--- src/rtl/fifo_ctrl8.sv ---
// -----------------------------------------------------------------------------
// fifo_ctrl8 - control stage for an 8-entry x 32-bit register FIFO
//
// Purpose:
//   Keeps the write pointer, read pointer and occupancy count for the FIFO.
//   It drives a one-hot write-enable vector into the 8-register storage array
//   and the head index into the downstream output mux/register. It also
//   reports full/empty and registered per-request acknowledge/error status.
//   The storage array and the data path are not part of this block.
//
// Ports:
//   clk          in   1  rising-edge clock
//   reset_n      in   1  synchronous active-low reset, sampled on rising clk
//   wr_en        in   1  write request this cycle
//   rd_en        in   1  read request this cycle
//   we           out  8  one-hot write enable to storage entries (combinational)
//   rd_addr      out  3  index of the current FIFO head (registered rd_ptr)
//   re           out  1  read accepted this cycle (combinational)
//   data_count   out  4  registered occupancy, 0..8
//   full         out  1  data_count == 8
//   empty        out  1  data_count == 0
//   wr_ack       out  1  previous-cycle write accepted
//   wr_err       out  1  previous-cycle write rejected because FIFO was full
//   rd_ack       out  1  previous-cycle read accepted
//   rd_err       out  1  previous-cycle read rejected because FIFO was empty
//
// Optional feature (macro FIFO_CTRL_ALMOST_EN):
//   almost_full  out  1  data_count >= 7
//   almost_empty out  1  data_count <= 1
//   Without the macro these ports and their logic do not exist.
// -----------------------------------------------------------------------------
module fifo_ctrl8 #(
    parameter int DEPTH = 8,
    parameter int AW    = 3,
    parameter int CW    = 4
) (
    input  logic             clk,
    input  logic             reset_n,
    input  logic             wr_en,
    input  logic             rd_en,
    output logic [DEPTH-1:0] we,
    output logic [AW-1:0]    rd_addr,
    output logic             re,
    output logic [CW-1:0]    data_count,
    output logic             full,
    output logic             empty,
    output logic             wr_ack,
    output logic             wr_err,
    output logic             rd_ack,
    output logic             rd_err
`ifdef FIFO_CTRL_ALMOST_EN
    ,
    output logic             almost_full,
    output logic             almost_empty
`endif
);

    // Cycle-outcome mode, kept for debug visibility and coverage only.
    typedef enum logic [2:0] {
        INIT     = 3'd0,
        NO_OP    = 3'd1,
        WRITE    = 3'd2,
        READ     = 3'd3,
        WR_RD    = 3'd4,
        WR_ERROR = 3'd5,
        RD_ERROR = 3'd6
    } mode_t;

    localparam logic [CW-1:0] C_FULL_CNT = CW'(DEPTH);
    localparam logic [CW-1:0] C_ZERO_CNT = '0;

    // -------------------------------------------------------------------------
    // Registered state
    // -------------------------------------------------------------------------
    logic [AW-1:0] r_wr_ptr;
    logic [AW-1:0] r_rd_ptr;
    logic [CW-1:0] r_count;
    logic          r_wr_ack;
    logic          r_wr_err;
    logic          r_rd_ack;
    logic          r_rd_err;
    mode_t         r_mode;

    // -------------------------------------------------------------------------
    // Combinational terms
    // -------------------------------------------------------------------------
    logic          w_full;
    logic          w_empty;
    logic          w_wr_ok;
    logic          w_rd_ok;
    logic          w_wr_rej;
    logic          w_rd_rej;
    logic [AW-1:0] w_wr_ptr_next;
    logic [AW-1:0] w_rd_ptr_next;
    logic [CW-1:0] w_count_next;
    mode_t         w_outcome;
    mode_t         w_mode_next;

    assign w_full  = (r_count == C_FULL_CNT);
    assign w_empty = (r_count == C_ZERO_CNT);

    // Requests presented while reset is asserted are dropped, so the storage
    // array and the downstream output register never see an enable in a
    // reset cycle.
    assign w_wr_ok  = wr_en & ~w_full  & reset_n;
    assign w_rd_ok  = rd_en & ~w_empty & reset_n;
    assign w_wr_rej = wr_en & w_full;
    assign w_rd_rej = rd_en & w_empty;

    // Pointers are exactly AW bits wide, so 7 -> 0 wrap is the natural
    // modulo-8 overflow of the adder.
    assign w_wr_ptr_next = r_wr_ptr + {{(AW-1){1'b0}}, w_wr_ok};
    assign w_rd_ptr_next = r_rd_ptr + {{(AW-1){1'b0}}, w_rd_ok};

    // A simultaneous accepted read and write leaves the count unchanged.
    // Because wr_ok requires ~full and rd_ok requires ~empty, the count can
    // neither exceed DEPTH nor underflow.
    always_comb begin
        w_count_next = r_count;
        unique case ({w_wr_ok, w_rd_ok})
            2'b10:   w_count_next = r_count + CW'(1);
            2'b01:   w_count_next = r_count - CW'(1);
            default: w_count_next = r_count;
        endcase
    end

    // -------------------------------------------------------------------------
    // One-hot write enable: bit gi is set only when entry gi is the write
    // pointer and the write is accepted, so at most one bit is ever high.
    // -------------------------------------------------------------------------
    generate
        for (genvar gi = 0; gi < DEPTH; gi++) begin : g_we
            assign we[gi] = w_wr_ok & (r_wr_ptr == AW'(gi));
        end
    endgenerate

    // -------------------------------------------------------------------------
    // Pointer, count and status registers
    // -------------------------------------------------------------------------
    always_ff @(posedge clk) begin
        if (!reset_n) begin
            r_wr_ptr <= '0;
            r_rd_ptr <= '0;
            r_count  <= '0;
            r_wr_ack <= 1'b0;
            r_wr_err <= 1'b0;
            r_rd_ack <= 1'b0;
            r_rd_err <= 1'b0;
        end else begin
            r_wr_ptr <= w_wr_ptr_next;
            r_rd_ptr <= w_rd_ptr_next;
            r_count  <= w_count_next;
            r_wr_ack <= w_wr_ok;
            r_wr_err <= w_wr_rej;
            r_rd_ack <= w_rd_ok;
            r_rd_err <= w_rd_rej;
        end
    end

    // -------------------------------------------------------------------------
    // Debug mode FSM (no effect on outputs)
    // -------------------------------------------------------------------------
    always_ff @(posedge clk) begin
        if (!reset_n) begin
            r_mode <= INIT;
        end else begin
            r_mode <= w_mode_next;
        end
    end

    // Rejections take priority in the encoding so that a half-rejected
    // simultaneous request is visible as an error cycle.
    always_comb begin
        w_outcome   = NO_OP;
        w_mode_next = r_mode;
        if (w_wr_ok && w_rd_ok) begin
            w_outcome = WR_RD;
        end else if (w_wr_rej) begin
            w_outcome = WR_ERROR;
        end else if (w_rd_rej) begin
            w_outcome = RD_ERROR;
        end else if (w_wr_ok) begin
            w_outcome = WRITE;
        end else if (w_rd_ok) begin
            w_outcome = READ;
        end else begin
            w_outcome = NO_OP;
        end

        // INIT is held through idle cycles after reset so that it marks
        // "nothing has happened since reset" rather than lasting one cycle.
        unique case (r_mode)
            INIT: begin
                if (wr_en || rd_en) begin
                    w_mode_next = w_outcome;
                end else begin
                    w_mode_next = INIT;
                end
            end
            default: begin
                w_mode_next = w_outcome;
            end
        endcase
    end

    // -------------------------------------------------------------------------
    // Outputs
    // -------------------------------------------------------------------------
    assign re         = w_rd_ok;
    assign rd_addr    = r_rd_ptr;
    assign data_count = r_count;
    assign full       = w_full;
    assign empty      = w_empty;
    assign wr_ack     = r_wr_ack;
    assign wr_err     = r_wr_err;
    assign rd_ack     = r_rd_ack;
    assign rd_err     = r_rd_err;

`ifdef FIFO_CTRL_ALMOST_EN
    assign almost_full  = (r_count >= (C_FULL_CNT - CW'(1)));
    assign almost_empty = (r_count <= CW'(1));
`endif

endmodule

--- config.mk ---
export PLATFORM = ihp-sg13g2
export DESIGN_NAME = fifo_ctrl8
export DESIGN_NICKNAME = d
export VERILOG_FILES = /design/src/rtl/fifo_ctrl8.sv
export SDC_FILE = /design/constraint.sdc
export NUM_CORES = 1
export LEC_CHECK = 0
export BUFFER_PORTS_ARGS = -buffer_cell sg13g2_buf_2
export CORE_AREA = 22 22 85 88
export CTS_CLUSTER_DIAMETER = 150
export DETAILED_ROUTE_END_ITERATION = 10
export DIE_AREA = 0 0 107 110
export PLACE_DENSITY_LB_ADDON = 0.15
export SYNTH_ARGS = -nofsm -noshare
export SYNTH_HDL_FRONTEND = slang
export SYNTH_SLANG_ARGS = --single-unit
--- constraint.sdc ---
create_clock -name clk -period 1.2 [get_ports clk]
set_clock_uncertainty 0.15 [all_clocks]
set_input_delay 0.12 -clock clk [delete_from_list [all_inputs] [get_ports clk]]
set_output_delay 0.12 -clock clk [all_outputs]
set_load 0.02 [all_outputs]
# After elaboration in Yosys (flattened, before gate mapping)
# Index checks and enable logic that the tools add are counted.
[totals]
memories = 0
ff_bits = 14
rom_bits = 0
mem_bits_rw = 0
latchBits = 0
elab_cells = 41
[classes]
n_shift = 0
n_bitwise = 16
n_lt_le_gt_ge = 0
muxes = 1
n_addsub = 4
n_mul = 0
n_eq_ne = 10
n_reduce_logical = 3
div_mod_pow = 0
[ops]
columns = ["cell", "count"]
rows = [
  ["$and A1 B1 Y1", 14],
  ["$eq A3 B3 Y1 const B", 4],
  ["$pmux W4 S2", 1],
  ["$add A3 B1 Y3", 2],
  ["$eq A3 B2 Y1 const B", 2],
  ["$add A4 B1 Y4 const B", 1],
  ["$eq A4 B4 Y1 const B", 1],
  ["$logic_not A4 Y1", 1],
  ["$sub A4 B1 Y4 const B", 1],
  ["$eq A3 B1 Y1 const B", 1],
  ["$logic_not A3 Y1", 1],
  ["$eq A2 B1 Y1 const B", 1],
  ["$eq A2 B2 Y1 const B", 1],
  ["$not A1 Y1", 2],
  ["$reduce_bool A2 Y1", 1],
]

# Longest topological paths before layout
[depth]
depth_word = 6
ltp_mapped = 5
depth_no_buf = 5

# Worst setup path before layout
# OpenSTA, ideal clock, no wires.
[synth_timing]
kind = "register to register"
from = "register r_count[1], in the netlist data_count[1]"
to = "register r_count[0], in the netlist data_count[0]"
period_less_slack_ps = 1461
path_slack_ps = -261
required_time_ps = 933
stages_incl_launch_ff = 6
arrival_time_ps = 1194
setup_time_ps = 117
path_cell_list = "dfrbpq_1 -> nor4_2 -> nor2_2 -> xnor2_1 -> xnor2_1 -> and2_1"
[synth_via]
elab_chain_cells = 6
word_cells_on_any_way = 12
classes_between = "eq/ne: 3; mux: 1; bitwise: 6; reduce/logical: 2"
[synth_rtl]
columns = ["item", "line", "text"]
rows = [
  ["from (decl)", "77", "logic [CW-1:0] r_count;"],
  ["from (signal assigned)", "152", "r_count <= w_count_next;"],
  ["$logic_not A4 Y1 *", "100", "assign w_empty = (r_count == C_ZERO_CNT);"],
  ["net empty", "46", "output logic empty,"],
  ["$not A1 Y1 *", "106", "assign w_rd_ok = rd_en & ~w_empty & reset_n;"],
  ["$and A1 B1 Y1 * (2 in a row)", "106", ""],
  ["net re", "43", "output logic re,"],
  ["$eq A2 B1 Y1 or $eq A2 B2 Y1 (tied branches)", "120", "unique case ({w_wr_ok, w_rd_ok})"],
  ["$pmux W4 S2 or $reduce_bool A2 Y1 (tied branches)", "n/a", ""],
]
# The timed path passes the listed nets; every way through them passes the cells marked *.
# A chain may end at the register's enable or synchronous reset.

# Final worst setup path
[layout_timing]
from = "register r_count[2], in the netlist data_count[2]"
to = "output port we[3]"
[layout_via]
elab_chain_cells = 5
[layout_rtl]
columns = ["item", "line", "text"]
rows = [
  ["$eq A4 B4 Y1", "99", "assign w_full = (r_count == C_FULL_CNT);"],
  ["$not A1 Y1", "105", "assign w_wr_ok = wr_en & ~w_full & reset_n;"],
  ["$and A1 B1 Y1 (2 in a row)", "105", ""],
  ["$and A1 B1 Y1", "133", "assign we[gi] = w_wr_ok & (r_wr_ptr == AW'(gi));"],
  ["to (decl)", "41", "output logic [DEPTH-1:0] we,"],
]
# Every way passes these cells.

==> qor.yml <==
detailed_routing:
  drc_errors: 0
  routed_wl_microns: 2760
  routed_via_density: 4.82
  first_pass_iters: 4
  drtIter0Drc: 49
  num_vias: 661
  ant_nets: 0
  wl_per_cell_microns: 20.2
placement:
  post_dp_cell_area_sq_mm: 0.00173
  gp_congestion: 0.480
  port-buffer-count: 25
  dpl.cell_count: 124
  place_hpwl_microns: 2160
sta:
  tightestPinTransition_ns: 0.196
  final-setup-viol-count: 5
  slew_viol_final: 0
  rsz0062_at_grt: "true"
  finalCritPeriodShare_pct: 102
  layout_setup_ws_ns: -0.0203
  setup_tns_ns: -0.0544
  hold_viol_final: 0
  min_period_ns: 1.22
  max_freq_mhz: 820
  fanout_violations: 0
  maxSlewHeadroom_pct: 92.2
finish:
  regArea_sq_um: 693
  fin_nets: 142
  n_antenna_cell: 0
  utilization_pct: 50.2
  area_delta_synth_final_pct: 53.6
  multi_input_area_sq_um: 651
  drive_gt1_share_pct: 35.0
  design_area_sq_mm: 0.00203
  layout.cells.non_filler: 137
  fillers: 241
hold_path:
  hold_path.class: "in2reg"
floorplanning:
  die_w_microns: 107
  start_util_pct: 32.6
  die_h_microns: 110
  core_sq_mm: 0.00404
  io-pin-count: 26
  nWellTaps: 0
  design.die.area_sq_mm: 0.0118
  fp-row-count: 17
power:
  p_int_w: 0.00116
  leakagePower_nw: 139
  p_per_area_mw_per_mm2: 793
  vdd_drop_max_mv: 4.55
  p_switching_w: 0.000449
  power_frac_clock_pct: 9.9
  switching_share_pct: 27.9
  seqPwrFrac_pct: 49.8
  pwr-share-comb_pct: 40.3
grt:
  antenna_found_initial: 0
  groute.usage.overall_pct: 3.45
  grt_max_degree: 9
  grt_overflow: 0
  grt_pass1_wl_microns: 4250
  grt_pass1_vias: 682
clock_network:
  clockRootBuffer: "buf_2"
  cts_inserted_buffers: 3
  clk_pin_slew_ns: 0.08
  clk_latency_ns: 0.18
  cts_tree: "done"
  cts_max_level: 1
  ctsLongestPathBuffers: 2
  cts.sinks: 14
run_status:
  status: "finished, violations left"
  violations: "setup timing"
synthesis:
  synth.most_common_cell: "dfrbpq_1"
  synth_cells: 74
  ys_ff_latch: 14
  synth_top_area_share_pct: 52.0
  synthTopCellsByArea: "dfrbpq_1 52%, xor2_1 6.6%, and2_1 6.2%, xnor2_1 4.4%, nor3_1 3.4%"
  synth_commonest_cells: "14 x dfrbpq_1, 9 x and2_1, 6 x nor2_1, 6 x xor2_1"
  yosysTopAreaCell: "dfrbpq_1"
  synthFlopType: "dfrbpq_1"
  synth.avg_cell_area_sq_um: 17.8
  synth_warnings: 1
  ys_seq_area_share_pct: 52.0
  yosys.cell_types.count: 23
  synth_area_sq_mm: 0.00132
worst_setup_path:
  cp.arrival_ns: 0.95
  start_kind: "register"
  crit_required_ns: 0.93
  cp_max_fo: 6
  path_class: "reg2out"
  cp-end-kind: "primary output"
flow_run:
  maxCapViolCount: 0
[power by group through the flow]
stage	clock, W	combinational, W	sequential [W]
after floorplan	0	0.000247	0.000863
after global placement	0	0.000518	0.000810
after detailed placement	0	0.000519	0.000811
after CTS	0.000160	0.000597	0.000800
after global routing	0.000180	0.000708	0.000808
final	0.000159	0.000648	0.000800
[area by class of cell]
cell class,count,area share (%)
flip-flops and latches,14,34.2
clock buffers,4,1.70
repair buffers,47,26.9
tie cells,14,5.01
multi-input cells,58,32.1
[final timing paths]
path	cells past startpoint	slack [ns]	endpoint	start
worst max register to register	5	-0.01	data_count[0]	data_count[1]
worst min register to register	2	0.20	rd_addr[2]	rd_addr[2]
worst min-delay path	4	0.07	wr_ack	wr_en
worst max-delay path	6	-0.02	we[3]	data_count[2]
[cell families after synthesis]
logic type | count (synthesis) | share of synthesized area [%]
other cells | 1 | 0.550
compound gates | 5 | 3.99
buf+inv | 1 | 0.550
simple gates | 42 | 30.5
flops | 14 | 52.0
mux | 1 | 1.38
xor+xnor | 10 | 11.0
[placed cells by master (no fill, tap or decap), types with 2 or more instances in the layout]
cell type,instances
nand2_1,4
nand2b_1,4
and2_1,9
buf_1,15
tiehi,14
xor2_1,6
nor2_2,3
dfrbpq_1,10
dfrbpq_2,4
buf_2,26
and3_1,2
dlygate4sd3_1,3
o21ai_1,3
nor3_1,2
nor2b_1,3
nor3_2,3
xnor2_1,4
nand3_1,2
buf_8,6
nor2_1,4
[metrics by stage]
stage / hold slack [ns] / total power [W] / setup WS, ns
3_3_place_gp: 0.146 / 0.00133 / 0.0388
6_report: 0.0675 / 0.00161 / -0.0203
3_5_place_dp: 0.150 / 0.00133 / 0.0273
2_1_floorplan: 0.0605 / 0.00111 / -0.213
4_1_cts: 0.0652 / 0.00156 / -0.0156
5_1_grt: 0.0692 / 0.00170 / -0.117
[registers in the layout, summed over array words and instances (netlist names)]
signal      flops
wr_err          1
wr_ack          1
rd_err          1
rd_ack          1
rd_addr         3
r_wr_ptr        3
data_count      4
[timing repair]
action / in CTS / in global routing
pin swaps: 4 / 4
hold buffers: 3 / 0
gates cloned: 0 / 0
endpoints found under the hold margin: 3 / 0
resized for setup: 8 / 10
setup endpoints to repair: 10 / 14
setup buffers: 4 / 2
[critical path, cell delays in order (launching register included)]
cell	delay (ns)
dfrbpq_2	0.23
nor3_2	0.05
a21oi_2	0.09
buf_8	0.10
nand3_1	0.10
nor2_1	0.09
buf_2	0.11
[per-layer routing]
layer / GRT usage (%) / up-vias / wire [microns]
Metal2: 9.31 / 277 / 1620
Metal3: 4.87 / 9 / 1060
Metal5: 0 / - / 0
Metal1: - / 375 / -
Metal4: 0.123 / 0 / 82
Note: power is estimated with default switching activity, not from simulation.
